[src/rtl/adc_pkg.sv]
// Shared definitions for the ADC sequencing controller: state codes, timing
// constants and the saturating-increment helper used by the statistics counters.
package adc_pkg;

  localparam int CNT_W     = 16;
  localparam int STOP_HOLD = 4;

  typedef enum logic [2:0] {
    ST_OFF   = 3'd0,
    ST_WAKE  = 3'd1,
    ST_FLUSH = 3'd2,
    ST_RUN   = 3'd3,
    ST_STOP  = 3'd4
  } state_t;

  function automatic logic [CNT_W-1:0] sat_inc(input logic [CNT_W-1:0] v, input logic hit);
    return (hit && (v != '1)) ? v + 1'b1 : v;
  endfunction

endpackage

[src/rtl/adc_otr_mon.sv]
// Over-range monitor: windowed per-channel over-range counts plus sticky flags.
// A partial window is dropped whenever sampling stops.
module adc_otr_mon
  import adc_pkg::*;
#(
  parameter int OTR_WIN = 4096
) (
  input  logic             clk,
  input  logic             rst_n,
  input  logic             run,
  input  logic             clr,
  input  logic [1:0]       otr,
  output logic [CNT_W-1:0] ovr_a_cnt,
  output logic [CNT_W-1:0] ovr_b_cnt,
  output logic [1:0]       ovr_sticky
);

  logic [CNT_W-1:0] win_cnt;
  logic [CNT_W-1:0] acc_a;
  logic [CNT_W-1:0] acc_b;
  logic             win_last;

  assign win_last = (win_cnt == CNT_W'(OTR_WIN - 1));

  // The last sample of a window is folded into the published count directly.
  always_ff @(posedge clk or negedge rst_n) begin
    if (!rst_n) begin
      win_cnt    <= '0;
      acc_a      <= '0;
      acc_b      <= '0;
      ovr_a_cnt  <= '0;
      ovr_b_cnt  <= '0;
      ovr_sticky <= '0;
    end else if (clr) begin
      win_cnt    <= '0;
      acc_a      <= '0;
      acc_b      <= '0;
      ovr_a_cnt  <= '0;
      ovr_b_cnt  <= '0;
      ovr_sticky <= '0;
    end else if (run) begin
      ovr_sticky <= ovr_sticky | otr;
      if (win_last) begin
        win_cnt   <= '0;
        acc_a     <= '0;
        acc_b     <= '0;
        ovr_a_cnt <= sat_inc(acc_a, otr[0]);
        ovr_b_cnt <= sat_inc(acc_b, otr[1]);
      end else begin
        win_cnt <= win_cnt + 1'b1;
        acc_a   <= sat_inc(acc_a, otr[0]);
        acc_b   <= sat_inc(acc_b, otr[1]);
      end
    end else begin
      win_cnt <= '0;
      acc_a   <= '0;
      acc_b   <= '0;
    end
  end

endmodule

[src/rtl/adc_ctrl.sv]
// Dual-channel ADC sequencer: power-up, settle, flush, stream and shutdown,
// with all ADC pins and the sample-valid strobe driven from registers.
module adc_ctrl
  import adc_pkg::*;
#(
  parameter int WAKE_CYCLES   = 2048,
  parameter int FLUSH_SAMPLES = 8,
  parameter int OTR_WIN       = 4096
) (
  input  logic             clk,
  input  logic             rst_n,
  input  logic             en,
  input  logic [1:0]       ch_en,
  input  logic             twos_comp,
  input  logic             dcs_en,
  input  logic             otr_a,
  input  logic             otr_b,
  output logic             pdwn_a,
  output logic             pdwn_b,
  output logic             oeb_a,
  output logic             oeb_b,
  output logic             dfs,
  output logic             dcs,
  output logic [1:0]       sample_en,
  output logic [2:0]       state,
  output logic [CNT_W-1:0] ovr_a_cnt,
  output logic [CNT_W-1:0] ovr_b_cnt,
  output logic [1:0]       ovr_sticky
);

  state_t           state_q, state_d;
  logic [CNT_W-1:0] tmr_q, tmr_d;
  logic [1:0]       ch_q, ch_d;
  logic [1:0]       pdwn_q, pdwn_d;
  logic [1:0]       oeb_q, oeb_d;
  logic [1:0]       se_q, se_d;
  logic             go;

  assign go = en && (ch_en != 2'b00);

  // Pin values are derived from the next state so every pin is a plain flop.
  always_comb begin
    state_d = state_q;
    tmr_d   = tmr_q;
    ch_d    = ch_q;
    case (state_q)
      ST_OFF: begin
        if (go) begin
          state_d = ST_WAKE;
          tmr_d   = CNT_W'(WAKE_CYCLES - 1);
          ch_d    = ch_en;
        end
      end
      ST_WAKE: begin
        if (!en) begin
          state_d = ST_STOP;
          tmr_d   = CNT_W'(STOP_HOLD - 1);
        end else if (tmr_q == '0) begin
          state_d = ST_FLUSH;
          tmr_d   = CNT_W'(FLUSH_SAMPLES - 1);
        end else begin
          tmr_d = tmr_q - 1'b1;
        end
      end
      ST_FLUSH: begin
        if (!en) begin
          state_d = ST_STOP;
          tmr_d   = CNT_W'(STOP_HOLD - 1);
        end else if (tmr_q == '0) begin
          state_d = ST_RUN;
        end else begin
          tmr_d = tmr_q - 1'b1;
        end
      end
      ST_RUN: begin
        if (!en) begin
          state_d = ST_STOP;
          tmr_d   = CNT_W'(STOP_HOLD - 1);
        end
      end
      ST_STOP: begin
        if (tmr_q == '0) begin
          state_d = ST_OFF;
        end else begin
          tmr_d = tmr_q - 1'b1;
        end
      end
      default: state_d = ST_OFF;
    endcase

    pdwn_d = (state_d == ST_OFF) ? 2'b11 : ~ch_d;
    oeb_d  = ((state_d == ST_FLUSH) || (state_d == ST_RUN)) ? ~ch_d : 2'b11;
    se_d   = (state_d == ST_RUN) ? ch_d : 2'b00;
  end

  always_ff @(posedge clk or negedge rst_n) begin
    if (!rst_n) begin
      state_q <= ST_OFF;
      tmr_q   <= '0;
      ch_q    <= 2'b00;
      pdwn_q  <= 2'b11;
      oeb_q   <= 2'b11;
      se_q    <= 2'b00;
      dfs     <= 1'b0;
      dcs     <= 1'b0;
    end else begin
      state_q <= state_d;
      tmr_q   <= tmr_d;
      ch_q    <= ch_d;
      pdwn_q  <= pdwn_d;
      oeb_q   <= oeb_d;
      se_q    <= se_d;
      if ((state_q == ST_OFF) && go) begin
        dfs <= twos_comp;
        dcs <= dcs_en;
      end
    end
  end

  assign state     = state_q;
  assign pdwn_a    = pdwn_q[0];
  assign pdwn_b    = pdwn_q[1];
  assign oeb_a     = oeb_q[0];
  assign oeb_b     = oeb_q[1];
  assign sample_en = se_q;

  // Flags from a channel whose data is not being qualified are not counted.
  adc_otr_mon #(
    .OTR_WIN(OTR_WIN)
  ) u_otr_mon (
    .clk       (clk),
    .rst_n     (rst_n),
    .run       (state_q == ST_RUN),
    .clr       (state_q == ST_OFF),
    .otr       ({otr_b, otr_a} & ch_q),
    .ovr_a_cnt (ovr_a_cnt),
    .ovr_b_cnt (ovr_b_cnt),
    .ovr_sticky(ovr_sticky)
  );

endmodule

[config.mk]
export PLATFORM = ihp-sg13g2
export DESIGN_NAME = adc_ctrl
export DESIGN_NICKNAME = d
export VERILOG_FILES = /design/src/rtl/adc_pkg.sv /design/src/rtl/adc_otr_mon.sv /design/src/rtl/adc_ctrl.sv
export SDC_FILE = /design/constraint.sdc
export NUM_CORES = 1
export LEC_CHECK = 0
export ABC_AREA = 1
export BUFFER_PORTS_ARGS = -buffer_cell sg13g2_buf_2
export CAP_MARGIN = 20
export CORE_AREA = 24 24 185 188
export DETAILED_ROUTE_END_ITERATION = 10
export DIE_AREA = 0 0 209 212
export PLACE_DENSITY = 0.61
export SYNTH_ARGS = -nofsm -noshare
export SYNTH_HDL_FRONTEND = slang
export SYNTH_SLANG_ARGS = --single-unit
[constraint.sdc]
create_clock -name clk -period 1.4 [get_ports clk]
set_input_delay 0.07 -clock clk [delete_from_list [all_inputs] [get_ports clk]]
set_output_delay 0.07 -clock clk [all_outputs]
set_load 0.1 [all_outputs]
Word level (Yosys, flattened, before mapping)
Index checks and enable logic that the tools add are counted.
{ "word_totals": {"register_bits": 111, "in_bits": 9} }
{ "classes": {"add_sub_neg": 4, "eq_ne": 11, "muxes": 39, "bitwise_logic": 3, "n_reduce_logical": 14} }
{ "op_table": {"columns": ["op", "n"], "rows": [
  ["$mux 16", 23],
  ["$pmux 16 s5", 1],
  ["$add 16x1->16 const B", 3],
  ["$ne 16x16->1 const B", 2],
  ["$mux 3", 7],
  ["$eq 16x12->1 const B", 1],
  ["$logic_not 16->1", 1],
  ["$sub 16x1->16 const B", 1],
  ["$pmux 3 s5", 1],
  ["$mux 2", 7],
  ["$eq 3x2->1 const B", 4],
  ["$logic_not 3->1", 2],
  ["$reduce_bool 2->1", 3],
  ["$reduce_bool 5->1", 1],
  ["$logic_and 1x1->1", 4],
  ["$ne 2x2->1 const B", 2],
  ["$eq 3x1->1 const B", 1],
  ["$eq 3x3->1 const B", 1],
  ["$reduce_and 3->1", 1],
  ["$and 2x2->2", 1],
  ["$not 2->2", 1],
  ["$or 2x2->2", 1],
  ["$reduce_and 2->1", 1],
  ["$logic_or 1x1->1", 1]
]} }

Depth between registers and ports, before layout
Gate-level depths: netlist of run 1.
{ "depth": {"depth_word": 7, "ltp_mapped": 19} }

Cells and area by module
From an unflattened synthesis of run 1, not the netlist that was laid out.
{ "unflattened": {"cells_unflattened": 558, "hier_area_um2": 9284.0} }
{ "modules_own_cells": {"columns": ["mod", "n_inst", "cells_each", "area_per_inst_um2"], "rows": [
  ["adc_otr_mon", 1, 380, 6599.0],
  ["adc_ctrl", 1, 178, 2685.0]
]} }

Worst setup path after synthesis of run 1
No wires, ideal clock.
{ "synth_path": {"path_type": "flip-flop to flip-flop", "startpoint": "reg state_q[0] (netlist: state[0])", "endpoint": "reg tmr_q[14]", "arrival_ps": 1632, "t_required_ps": 1276, "slack_ps": -355, "stages_incl_launch_ff": 12, "n_path_buf": 1, "path_cell_list": "dfrbpq_1 inv_1 nor3_1 inv_1 nor2_1 nor2_1 buf_1 nor2b_1 inv_1 nand2_1 xor2_1 nor2_1"} }
{ "synth_between": {"elab_chain_len": 3} }
{ "synth_rtl": {"columns": ["item", "line_no", "source"], "rows": [
  ["start: declaration", "adc_ctrl.sv:31", "state_t state_q, state_d;"],
  ["start signal: assignment", "adc_ctrl.sv:107", "state_q <= state_d;"],
  ["$eq 3x3->1 (tied with other cells)", "adc_ctrl.sv:46", "case (state_q)"],
  ["$reduce_bool 5->1 (no source line) or $ne 2x2->1 (tied branches)", null, null],
  ["$reduce_and 3->1 (no source line)", null, null],
  ["end signal: assignment", "adc_ctrl.sv:108", "tmr_q <= tmr_d;"],
  ["end: declaration", "adc_ctrl.sv:32", "logic [CNT_W-1:0] tmr_q, tmr_d;"]
]} }
Parallel ways exist; a longest one is shown, timed or not.
A chain may end at the register's enable or synchronous reset.

Worst setup path after layout of run 1
{ "layout_path": {"startpoint": "reg tmr_q[0]", "endpoint": "reg pdwn_q[1]"} }
{ "layout_between": {"elab_chain_len": 6} }
{ "layout_rtl": {"columns": ["item", "line_no", "source"], "rows": [
  ["$logic_not 16->1 (*)", "adc_ctrl.sv:58, adc_ctrl.sv:69, adc_ctrl.sv:82", null],
  ["$mux 3, on equally long branches", "adc_ctrl.sv:69, adc_ctrl.sv:58", null],
  ["$mux 3, on equally long branches", "adc_ctrl.sv:66, adc_ctrl.sv:55", null],
  ["$pmux 3 s5 (*)", "adc_ctrl.sv:46", null],
  ["$logic_not 3->1 (*)", "adc_ctrl.sv:91", "pdwn_d = (state_d == ST_OFF) ? 2'b11 : ~ch_d;"],
  ["$mux 2 (*)", "adc_ctrl.sv:91", null],
  ["end signal: assignment", "adc_ctrl.sv:110", "pdwn_q <= pdwn_d;"],
  ["end: declaration", "adc_ctrl.sv:34", "logic [1:0] pdwn_q, pdwn_d;"]
]} }
Every way passes the cells marked *; elsewhere a longest branch is shown, timed or not.

==> results, run 1 <==
- The detailed-routing wirelength on Metal2 is 9250 µm.
- After legalization and detailed placement, the total HPWL measured 12,200 µm.
- Measured along the x axis, the die boundary spans 209 µm.
- The area growth from synthesis to layout is 32.0%.
- The placed instances occupy a cell area of 10,300 µm².
- The type of destination of the critical path is a register.
- Of the total synthesized cell area, the portion taken by AND, OR, NAND and NOR gates is 0.224.
- The first detailed-routing pass took 4 iterations.
- The height of the die is 212 µm.
- The mean routed wirelength per cell is 21.7 µm.
- The largest net degree at the start of global routing is 17.
- The sum of internal, switching and leakage power is 0.00898 W.
- In this run the worst path has a maximum fanout of 6.
- The origin of the critical flop-to-flop path is tmr_q[0]$_DFFE_PN0P_.
- The leakage component of the power is 910 nW.
- The number of antenna violations at the first check in global routing is 0.
- The register bit total from synthesis is 111.
- Using the TritonRoute via totals, the vias-per-cell ratio works out to 5.40.
- The fraction of synthesized area in multiplexers is 0.00395.
- In this run the number of H-tree levels came out at 4.
- For this block, the routed nets add up to 16,600 µm of wire.
- The count of pins on the block boundary is 54.
- The global-route wire length before repair is 27,600 µm.
- TritonCTS created 17 clock buffers.
- After detailed routing, the Metal3 layer carries 7140 µm of wire.
- Of the available clock period, the critical path in the final layout requires 1.11.
- During placement, the flow inserted port buffers numbering 53.
- The clock slew seen by the registers of the worst setup and hold paths is 0.03 ns.
- The routed layout has 4,137 vias.
- The worst register-to-register path has a depth of 17.
- The power density of the placed cells is 741 nW/µm².
- The worst hold path terminates at state[2]$_DFF_PN0_.
- The number of antenna diodes in the final layout is 0.
- The number of tap cells added at floorplan is 0.
- The average cell area after synthesis is 17.0 µm².
- The commonest register cell after synthesis is dfrbpq_1.
- The max-capacitance violation count is 0.
- The number of global-route vias before repair came to 4,457.
- Measured against its own limit, the worst slew margin works out to 0.908.
- TritonCTS built the clock tree.
- The worst setup slack after layout is -0.150 ns.
- The data required time of the worst path is 1.57 ns.
- The final design utilization is 0.475.
- By area, the combinational part of the netlist is dominated by simple AND/OR/NAND/NOR gates.
- At the pin with the least slew margin, the transition time is 0.231 ns.
- Routability-driven placement finished with a final weighted congestion of 0.516.
- The number of fill cells in the layout is 1,484.
- The clock passes through at most 2 buffers.
- The total DRC errors in the routed layout is 0.
- Sorting the synthesized cells by area gives the leading types as dfrbpq_1 (59%), nor2_1 (6.1%), nand2_1 (5.9%).
- The number of distinct library cells after synthesis is 30.
- Of the cells placed in the final design, the portion with a size suffix greater than 1 is 0.289.
- The synthesized-area fraction occupied by xor and xnor cells is 0.0364.
- The type of the worst min-delay path is in2reg.
- The final-report setup violation count is 90.
- The total die area is 44,300 µm².
- The complex-gate fraction of the synthesized area was 0.0826.
- The maximum ir drop on the vdd rail is 8.57 mV.
- The most common cell in the synthesized netlist is dfrbpq_1.
- The cell area after synthesis is 9180 µm².
- Setup repair after global routing could not meet its margin everywhere.
- The arrival time reported for the critical path endpoint is 1.72 ns.
- The final count of hold timing violations came to 0.
- With fillers left out, the area of the finished cells amounts to 12,100 µm².
- The total overflow left after global routing is 0.
- The synthesized instance count is 540.
- After detailed placement, the design holds a cell count of 674.
- The insertion delay to the later sink of the worst-skew pair is 0.30 ns.
- The count of final max-slew check failures is 0.
- The hold path depth is 5.
- For this block, the initial DRC count from the detailed router was 185.
- The number of warnings issued by yosys is 1.
- The run finished, with violations left.
- The area share of the leading cell type in the synthesized netlist is 0.592.
- The core region is 25,500 µm².
- The checks that failed: fanout limit, setup timing.
- The detail route stage leaves a number of antenna-violating nets equal to 0.
- The maximum operating frequency is 645 MHz.
- The number of max-fanout violations in the final report is 1.
- In this run the register-to-register setup slack is -0.15 ns.
- The number of nets produced by synthesis is 549.
- The initial standard-cell utilization of the core is 0.360.
- The post-synthesis cell type with the largest combined area is dfrbpq_1.
- The type of the worst setup path is reg2reg.
- The share of the Yosys chip area taken by registers is 0.592.
- Across the routed clock network, the largest skew measured is 0.00995 ns.
- The buffer type at the clock tree root is buf_8.
- In this run the most critical hold path is launched from en.
- In the global route stage, overall resource usage came out at 0.0520.
- The number of nets at the end of the flow is 762.
- After synthesis, the most frequently instantiated cells are dfrbpq_1 (111), nor2_1 (77), nand2_1 (74).
- STA classifies the critical path startpoint as a register.
- The worst register-to-register path ends at pdwn_q[1]$_DFF_PN1_.
- The total number of clock tree sinks is 111.
- The number of rows in the core area is 42.
- The finished layout holds 766 standard cells, fillers aside.
- The final period demand of the worst path is 1.55 ns.
- Summed over all nets, wire length on Metal4 after detailed routing comes to 209 µm.
==> kinds of logic (layout without fill, tap and decap cells) <==
logic type,Yosys count,count (layout)
AOI/OAI and AO/OA,76,76
xor gates and xnor gates,23,23
buffers and inverters,84,310
DFF,111,111
muxes,2,2
and+or+nand+nor,244,244
==> report_power, final <==
| group | internal, W | switching [W] |
|---|---|---|
| clock | 0.00182 | 0.000905 |
| sequential | 0.00467 | 0.000112 |
| combinational | 0.000528 | 0.000936 |
==> cell type report <==
class | instances | area (µm²) | share of cell area
repair buffers | 209 | 1930 | 0.159
clock inverters | 1 | 5.44 | 0.000449
multi-input cells | 345 | 3490 | 0.288
inverters | 69 | 392 | 0.0323
clock buffers | 31 | 851 | 0.0702
flip-flops and latches | 111 | 5460 | 0.450
==> routing by layer <==
metal | part of all wire | GRT usage
Metal2 | 0.56 | 0.131
Metal3 | 0.43 | 0.0819
Metal4 | 0.013 | 0.000592
Metal5 | 0 | 0
==> metrics by stage <==
| step | hold slack, ns | setup slack, ns | setup TNS (ns) |
|---|---|---|---|
| floorplan | 0.167 | -0.156 | -5.53 |
| global placement | 0.265 | -0.139 | -8.26 |
| detailed placement | 0.271 | -0.174 | -12.67 |
| CTS | 0.0375 | -0.114 | -6.60 |
| global route | 0.0429 | -0.293 | -20.29 |
| finish | 0.0512 | -0.150 | -9.27 |
==> sequential cells by signal (all words and copies together), names as in the netlist <==
signal                count
tmr_q                    16
oeb_q                     2
state                     3
u_otr_mon.acc_b          16
sample_en                 2
dcs                       1
pdwn_q                    2
u_otr_mon.ovr_b_cnt      16
u_otr_mon.ovr_a_cnt      16
u_otr_mon.ovr_sticky      2
u_otr_mon.win_cnt        16
u_otr_mon.acc_a          16
ch_q                      2
dfs                       1
==> timing repair <==
action,CTS,global route
resized for setup,67,35
setup buffers,62,12
hold buffers,3,0
pin swaps,17,18
endpoints found under the setup margin,93,99
hold endpoints to repair,3,0
==> worst max-delay path: stages, from the launching register on <==
cell,delay (ns)
dfrbpq_2,0.19
nor2_2,0.06
nand3_1,0.12
nor2_2,0.09
nand2b_2,0.06
nor2_2,0.08
nand2b_2,0.06
nor2_2,0.07
nand2b_2,0.06
nor2_2,0.08
inv_2,0.04
nor2b_2,0.07
nand2_2,0.12
nand2_1,0.06
nand3_1,0.11
nand2_2,0.07
nor2_2,0.04
nor2_1,0.06
==> cells in the final DEF (no fill, tap or decap), types with 17 or more instances in the layout <==
cell type	n
inv_1	63
buf_2	67
xnor2_1	21
nor2_1	42
buf_1	140
nand2_1	50
nor2_2	40
nand2_2	36
o21ai_1	37
nand3_1	17
dfrbpq_1	100
buf_16	20
==> how the worst max path moves through the flow <==
stage	slack, ns	startpoint	cells past startpoint	endpoint
6_report	-0.15	tmr_q[0]$_DFFE_PN0P_	17	pdwn_q[1]$_DFF_PN1_
4_1_cts	-0.11	u_otr_mon.win_cnt[1]$_DFF_PN0_	17	u_otr_mon.ovr_a_cnt[10]$_DFFE_PN0P_
3_5_place_dp	-0.17	tmr_q[0]$_DFFE_PN0P_	17	pdwn_q[0]$_DFF_PN1_
3_3_place_gp	-0.14	u_otr_mon.win_cnt[1]$_DFF_PN0_	17	u_otr_mon.ovr_a_cnt[13]$_DFFE_PN0P_
5_1_grt	-0.29	tmr_q[0]$_DFFE_PN0P_	17	pdwn_q[1]$_DFF_PN1_
2_1_floorplan	-0.16	u_otr_mon.win_cnt[0]$_DFF_PN0_	19	u_otr_mon.ovr_a_cnt[11]$_DFFE_PN0P_
No activity file was read; power rests on OpenSTA's default activity.
==> run 2, diff against run 1 <==
--- a/config.mk
+++ b/config.mk
@@ -5,13 +5,13 @@
 export SDC_FILE = /design/constraint.sdc
 export NUM_CORES = 1
 export LEC_CHECK = 0
-export ABC_AREA = 1
 export BUFFER_PORTS_ARGS = -buffer_cell sg13g2_buf_2
 export CAP_MARGIN = 20
-export CORE_AREA = 24 24 185 188
+export CORE_AREA = 24 24 191 194
 export DETAILED_ROUTE_END_ITERATION = 10
-export DIE_AREA = 0 0 209 212
-export PLACE_DENSITY = 0.61
+export DIE_AREA = 0 0 215 218
+export PLACE_DENSITY = 0.6
+export RECOVER_POWER = 100
 export SYNTH_ARGS = -nofsm -noshare
 export SYNTH_HDL_FRONTEND = slang
 export SYNTH_SLANG_ARGS = --single-unit
==> results, run 2 <==
- The worst-case IR drop observed on VDD is 6.47 mV.
- The root buffer cell chosen for the clock tree is buf_8.
- The setup clock skew after layout is 0.00488 ns.
- Timing would allow up to 754 MHz.
- The number of warnings issued by yosys is 1.
- For this design, the slowest cell found on the critical path is dlygate4sd3_1.
- The leading cell type in the layout, fill and taps excluded is buf_1.
- The chip width is 215 µm.
- The number of DRC markers in iteration 0 is 200.
- Setup repair after global routing left no endpoint under its margin.
- The type of the worst setup path is in2reg.
- The final reports fail on fanout limit.
- The number of antenna violations at the first check in global routing is 0.
- From synthesis to final layout, the design area changed by 16.1%.
- The worst setup path is launched from a primary input.
- The share of synthesized area in the top cell type comes to 0.554.
- 0 antenna diodes ended up in the layout.
- The type of the worst min-delay path is in2reg.
- In this run, synthesis produced a sequential element count of 111.
- Sorting the synthesized cells by how often they occur yields dfrbpq_1 (111), nor2_1 (68), o21ai_1 (53).
- The highest cell delay on the worst timing path is 0.37 ns.
- The worst path meets setup with 0.0732 ns of slack.
- After detailed routing, the number of remaining DRC violations is 0.
- Of the cells placed in the final design, the portion with a size suffix greater than 1 is 0.0616.
- The combinational share of power is 0.162.
- The biggest fanout along the worst timing path is 7.
- The post-detailed-routing wire length is 18,400 µm.
- The endpoint of the worst register-to-register path is u_otr_mon.ovr_b_cnt[11]$_DFFE_PN0P_.
- Adding up every negative setup slack in the final design gives 0 ns.
- For the worst setup path, the data arrival time is 1.50 ns.
- Internal power comes to 0.00695 W.
- The count of final max-slew check failures is 0.
- The buffer depth of the longest clock path is 2.
- Summed over all layers, the global routing overflow is 0.
- The critical path crosses 9 cells after its start point.
- dfrbpq_1 takes more of the synthesized area than any other cell.
- Broken down by cell family, the worst path's largest delay share belongs to buffers and inverters.
- During I/O placement, the number of pins put on the boundary was 54.
- The floorplan step defined a die boundary enclosing 46,900 µm².
- For this run, the detailed router's first-pass iteration total came to 4.
- The proportion of total power due to net switching is 0.230.
- In this run the tightest slew margin relative to its limit is 0.821.
- The leakage component of the power is 1070 nW.
- For this run, the leading register cell type out of synthesis is dfrbpq_1.
- After synthesis, the netlist uses 31 different library cells.
- Across all layers, the routed design uses 4,377 vias.
- Synthesis produced 568 cells.
- The initial standard-cell utilization of the core is 0.355.
- The half-perimeter wire length after detailed placement is 14,300 µm.
- The number of global-route vias before repair is 4,514.
- The setup slack on the worst flop-to-flop path is 0.11 ns.
- The most numerous cell type found on the critical path is buf_1.
- The detail-routed via count per cell is 6.27.
- After filler insertion, the fill cell instance count of the layout stands at 1,711.
- The insertion delay to the later sink of the worst-skew pair is 0.30 ns.
- The count of buffers inserted at the top-level ports is 53.
- The congestion estimate from routability-driven global placement came to 0.485.
- The critical path launch point is otr_a.
- During tapcell insertion the tool placed 0 well taps.
- In the final design database the tool counted 694 nets.
- The clock network power share is 0.303.
- The final count of hold timing violations is 0.
- The count of cells along the worst register-to-register path is 7.
- The number of rows in the core area is 44.
- The data required time of the worst path is 1.57 ns.
- The flow ran to the end, but the final reports show violations.
- The share of total power in sequential cells is 0.535.
- Once detail routing completed, the nets flagged for antenna violations numbered 0.
- The clock slew seen by the registers of the worst setup and hold paths is 0.03 ns.
- The most common cell in the synthesized netlist is dfrbpq_1.
- The maximum level of the CTS H-tree is 4.
- The final period demand of the worst path is 1.33 ns.
- The global-route total usage across every layer is 0.0540.
- The number of nets produced by synthesis is 577.
- The mean routed wirelength per cell is 26.3 µm.
- Across the run, the number of max-cap violations was 0.
- The number of buffers inserted during clock tree synthesis is 17.
- The largest net degree at the start of global routing is 17.
- The CTS tree is built.
- The height of the die is 218 µm.
- The count of buffer and inverter cells on the critical path is 4.
- The origin of the critical flop-to-flop path is u_otr_mon.win_cnt[8]$_DFF_PN0_.
- Of the available clock period, the critical path in the final layout requires 0.948.
- Traced cell by cell, the critical path runs through dlygate4sd3_1, buf_2, nand3_1, buf_1, nor4_2, buf_1, nand4_1, xor2_1, o21ai_1.
- The global-route wire length before repair is 29,700 µm.
- Following the worst setup path forward leads to its endpoint at u_otr_mon.ovr_a_cnt[12]$_DFFE_PN0P_.
- Dividing total power by cell area gives a power density of 791 nW/µm².
- Timing analysis after detailed placement gives a worst setup slack of 0.0664 ns.
- At the pin with the least slew margin, the transition time is 0.449 ns.
- The number of max-fanout violations in the final report came to 1.
- The cell area after synthesis is 9820 µm².
- The switching power of the nets is 0.00208 W.
- Each instance of the synthesized netlist takes up on average 17.3 µm².
- The worst setup path is captured at a register.
- The placeable core region is 27,700 µm².
- After synthesis, the cell types taking the most area are dfrbpq_1 (55%), nor2_1 (5.0%), o21ai_1 (4.9%).
- The library cells used most frequently in the layout, excluding fill and tap cells, are buf_1 (129), dfrbpq_1 (108), nor2_1 (68).
- The tree built by TritonCTS fans out to 111 sinks.
- Setup violations remaining at the end of the flow were counted as 0.
- The sequential share of the synthesized area is 0.554.
## run 2: power groups by stage
stage	registers (W)	clock network (W)	logic [W]
after global routing	0.00486	0.00289	0.00162
after floorplan	0.00499	0	0.000862
after CTS	0.00483	0.00279	0.00149
final	0.00483	0.00274	0.00146
after detailed placement	0.00487	0	0.00147
after global placement	0.00486	0	0.00143
## run 2: worst min-delay path by stage
stage	start	endpoint	slack, ns	depth (start not counted)
final	en	sample_en[0]$_DFF_PN0_	0.07	5
after global routing	en	sample_en[0]$_DFF_PN0_	0.08	5
after CTS	en	sample_en[0]$_DFF_PN0_	0.06	5
after detailed placement	tmr_q[15]$_DFFE_PN0P_	tmr_q[15]$_DFFE_PN0P_	0.27	1
after global placement	twos_comp	dfs$_DFFE_PN0P_	0.26	2
after floorplan	rst_n	ch_q[0]$_DFF_PN0_	0.17	0
## run 2: what timing repair did
| item | in CTS | in global routing |
|---|---|---|
| endpoints found under the setup margin | 0 | 24 |
| hold buffers | 4 | 0 |
| resized for setup | 0 | 3 |
| setup buffers | 0 | 3 |
| hold endpoints to repair | 4 | 0 |
## run 2: per-layer routing
layer / vias up / wire length, µm / track usage
Metal4: 2 / 319 / 0.000372
Metal2: 2022 / 10500 / 0.140
Metal1: 2287 / - / -
Metal5: - / 9 / 0
Metal3: 66 / 7580 / 0.0815
## run 2: final cells by class
class | count | area, µm² | area share
clock buffer | 31 | 851 | 0.0746
clock inverter | 1 | 5.44 | 0.000477
inverter | 25 | 136 | 0.0119
multi-input combinational | 396 | 3930 | 0.344
sequential | 111 | 5440 | 0.477
timing repair buffer | 134 | 1040 | 0.0913
## run 2: logic make-up (layout without fill, tap and decap cells)
logic type                after synthesis  after routing  synth area share
DFF                                   111            111             0.554
buffers and inverters                  61            191            0.0473
xor gates and xnor gates               27             27            0.0399
muxes                                  13             13            0.0240
AOI/OAI and AO/OA                      97             97            0.0960
and+or+nand+nor                       259            259             0.239
## run 2: worst register-to-register path, stage by stage (launching register included)
cell      delay (ns)
dfrbpq_1        0.24
nand4_1         0.17
nor4_2          0.21
nand3_1         0.14
buf_4           0.14
buf_1           0.15
nand3_1         0.08
o21ai_1         0.05
## run 2: through the flow
stage	util	cells	hold slack [ns]	power [W]	area, µm²
3_5_place_dp	0.381	659	0.266	0.00634	10500
4_1_cts	0.414	695	0.0585	0.00911	11500
3_3_place_gp	0.381	659	0.262	0.00630	10500
6_report	0.412	698	0.0737	0.00903	11400
5_1_grt	0.412	698	0.0812	0.00937	11400
2_1_floorplan	-	568	0.167	0.00586	9830
==> run 3, diff against run 2 <==
--- a/config.mk
+++ b/config.mk
@@ -10,8 +10,11 @@
 export CORE_AREA = 24 24 191 194
 export DETAILED_ROUTE_END_ITERATION = 10
 export DIE_AREA = 0 0 215 218
+export MAX_ROUTING_LAYER = Metal4
 export PLACE_DENSITY = 0.6
 export RECOVER_POWER = 100
+export SLEW_MARGIN = 20
 export SYNTH_ARGS = -nofsm -noshare
 export SYNTH_HDL_FRONTEND = slang
 export SYNTH_SLANG_ARGS = --single-unit
+export TNS_END_PERCENT = 20
==> results, run 3 (synthesized netlist as in run 2, its figures left out) <==
- The flow ran to the end, but the final reports show violations.
- The final reports fail on fanout limit.
- Data arrives at the worst endpoint at 1.52 ns.
- The number of iterations in the first detailed-routing pass is 4.
- The type of destination of the critical path is a register.
- The Metal4 demand-to-capacity share in global routing is 0.000652.
- The total global routing overflow is 0.
- The finished cells cover 11,400 µm².
- The maximum level of the CTS H-tree is 4.
- After legalization and detailed placement, the total HPWL measured 14,300 µm.
- The mean routed wirelength per cell is 26.5 µm.
- The count of buffers inserted at the top-level ports is 53.
- The portion of the clock cycle consumed by the worst path in the final layout is 0.964.
- The buffer type at the clock tree root is buf_8.
- The type of the worst min-delay path is in2reg.
- Setup violations remaining at the end of the flow were counted as 0.
- The floorplan step set the die height to 218 µm.
- After detailed routing, the number of remaining DRC violations is 0.
- The leakage component of the power is 1070 nW.
- The number of max-fanout violations in the final report is 1.
- The area growth from synthesis to layout is 15.9%.
- The initial standard-cell utilization of the core is 0.355.
- The number of cells after detailed placement is 659.
- The placeable core region is 27,700 µm².
- The Metal2 routing resource usage after global routing is 0.140.
- The number of antenna violations at the first check in global routing is 0.
- The worst pin sits at a relative slew slack of 0.822.
- The count of pins on the block boundary is 54.
- The post-placement cell area is 10,500 µm².
- The type of the worst setup path is in2reg.
- Detailed routing inserted a total of 4,331 vias.
- The post-CTS setup buffer count is 0.
- The layer flagged by global routing as most heavily used is Metal2.
- The routed design has 18,400 µm of wire.
- The congestion estimate from routability-driven global placement came to 0.597.
- The total number of clock tree sinks is 111.
- The setup clock skew after layout is 0.00435 ns.
- The maximum ir drop on the vdd rail is 6.50 mV.
- Clock latency on the worst-skew pair, taken at its later pin, is 0.30 ns.
- The number of DRC markers in iteration 0 is 187.
- TritonCTS built the clock tree.
- The antenna violation net count after detailed routing is 0.
- The power density of the placed cells is 792 nW/µm².
- The leading cell type in the layout, fill and taps excluded is buf_1.
- Clock-pin slew was measured on the worst setup and hold paths at 0.03 ns.
- The worst path in the final design needs a cycle of 1.35 ns, including I/O delays and setup.
- In the final layout, the share of cells above drive strength 1 is 0.0619.
- In the global route stage, Metal3 resource usage came out at 0.0815.
- The die covers 46,900 µm².
- The top cell types in the final layout, fill and taps aside, are buf_1 (124), dfrbpq_1 (110), nor2_1 (68).
- The final count of hold timing violations is 0.
- The initialized floorplan defines 44 standard-cell rows.
- At the pin with the least slew margin, the transition time is 0.447 ns.
- The number of buffers inserted during clock tree synthesis is 17.
- The number of global-route vias before repair is 4,530.
- The critical path startpoint category is a primary input.
- Entering global routing, the biggest net connects 17 pins.
- Setup repair after global routing could not meet its margin everywhere.
- At the worst endpoint, the required time is 1.57 ns.
- At the end of the flow, the number of nets in the layout was 691.
- Across the run, the number of max-cap violations was 0.
- The flow inserted 0 tap cells.
- In this run the deepest clock path goes through 2 buffers.
- The first global-routing pass estimated 29,700 µm of wire.
- The global-route total usage across every layer is 0.0745.
- Excluding fillers, the count of instances in the completed layout stands at 695.
- The count of final max-slew check failures is 0.
- In this run the worst path has a maximum fanout of 7.
- The maximum operating frequency is 741 MHz.
- The detail-routed via count per cell is 6.23.
- The die is 215 µm wide.
- The number of antenna diodes in the final layout is 0.
## run 3: cell types whose count changed in the layout (fill, tap and decap cells not counted)
cell and change:
buf_1 -5, dfrbpq_1 +2, dfrbpq_2 -2, buf_2 +2
## run 3: repair_timing
| action | in CTS | in global routing |
|---|---|---|
| setup endpoints to repair | 0 | 24 |
| gates resized for setup | 0 | 4 |
| hold buffers | 4 | 0 |
| hold endpoints to repair | 4 | 0 |
## run 3: final cells by class
class	instances	area [µm²]
inverter	25	136
clock inverter	1	5.44
fill	1713	16300
clock buffer	31	851
sequential	111	5440
timing repair buffer	131	1020
multi-input combinational	396	3930
## run 3: power breakdown
group	internal [W]	switching, W
Combinational	0.000450	0.00101
Clock	0.00183	0.000905
Sequential	0.00467	0.000162
## run 3: final timing paths
path	start	end	slack (ns)	cells after the start
min in group asynchronous	rst_n	u_otr_mon.acc_a[15]$_DFF_PN0_	0.44	2
min reg2reg	tmr_q[15]$_DFFE_PN0P_	tmr_q[15]$_DFFE_PN0P_	0.27	1
min	en	sample_en[0]$_DFF_PN0_	0.08	5
max	otr_a	u_otr_mon.ovr_a_cnt[14]$_DFFE_PN0P_	0.05	8
max reg2reg	u_otr_mon.acc_a[4]$_DFF_PN0_	u_otr_mon.ovr_a_cnt[14]$_DFFE_PN0P_	0.07	5
max in group asynchronous	rst_n	u_otr_mon.ovr_a_cnt[4]$_DFFE_PN0P_	0.43	4
## run 3: per-layer routing
metal	vias up	routed length [µm]
Metal2	1992	10500
Metal4	0	314
Metal5	-	0
Metal3	59	7580
Metal1	2280	-
## run 3: stage by stage
step,hold WS (ns),setup slack [ns],total power (W),util,setup TNS [ns]
global placement,0.262,0.121,0.00630,0.381,0
CTS,0.0585,0.0436,0.00911,0.414,0
detailed placement,0.266,0.0664,0.00634,0.381,0
floorplan,0.167,0.0517,0.00586,-,0
global route,0.0801,-0.0316,0.00936,0.411,-0.0780
finish,0.0773,0.0506,0.00902,0.411,0
## run 3: critical path, cell delays in order
cell and delay, ns:
dlygate4sd3_1 0.37, buf_2 0.10, nand3_1 0.08, buf_1 0.16
nor4_2 0.29, nand4_1 0.20, xor2_1 0.15, o21ai_1 0.10
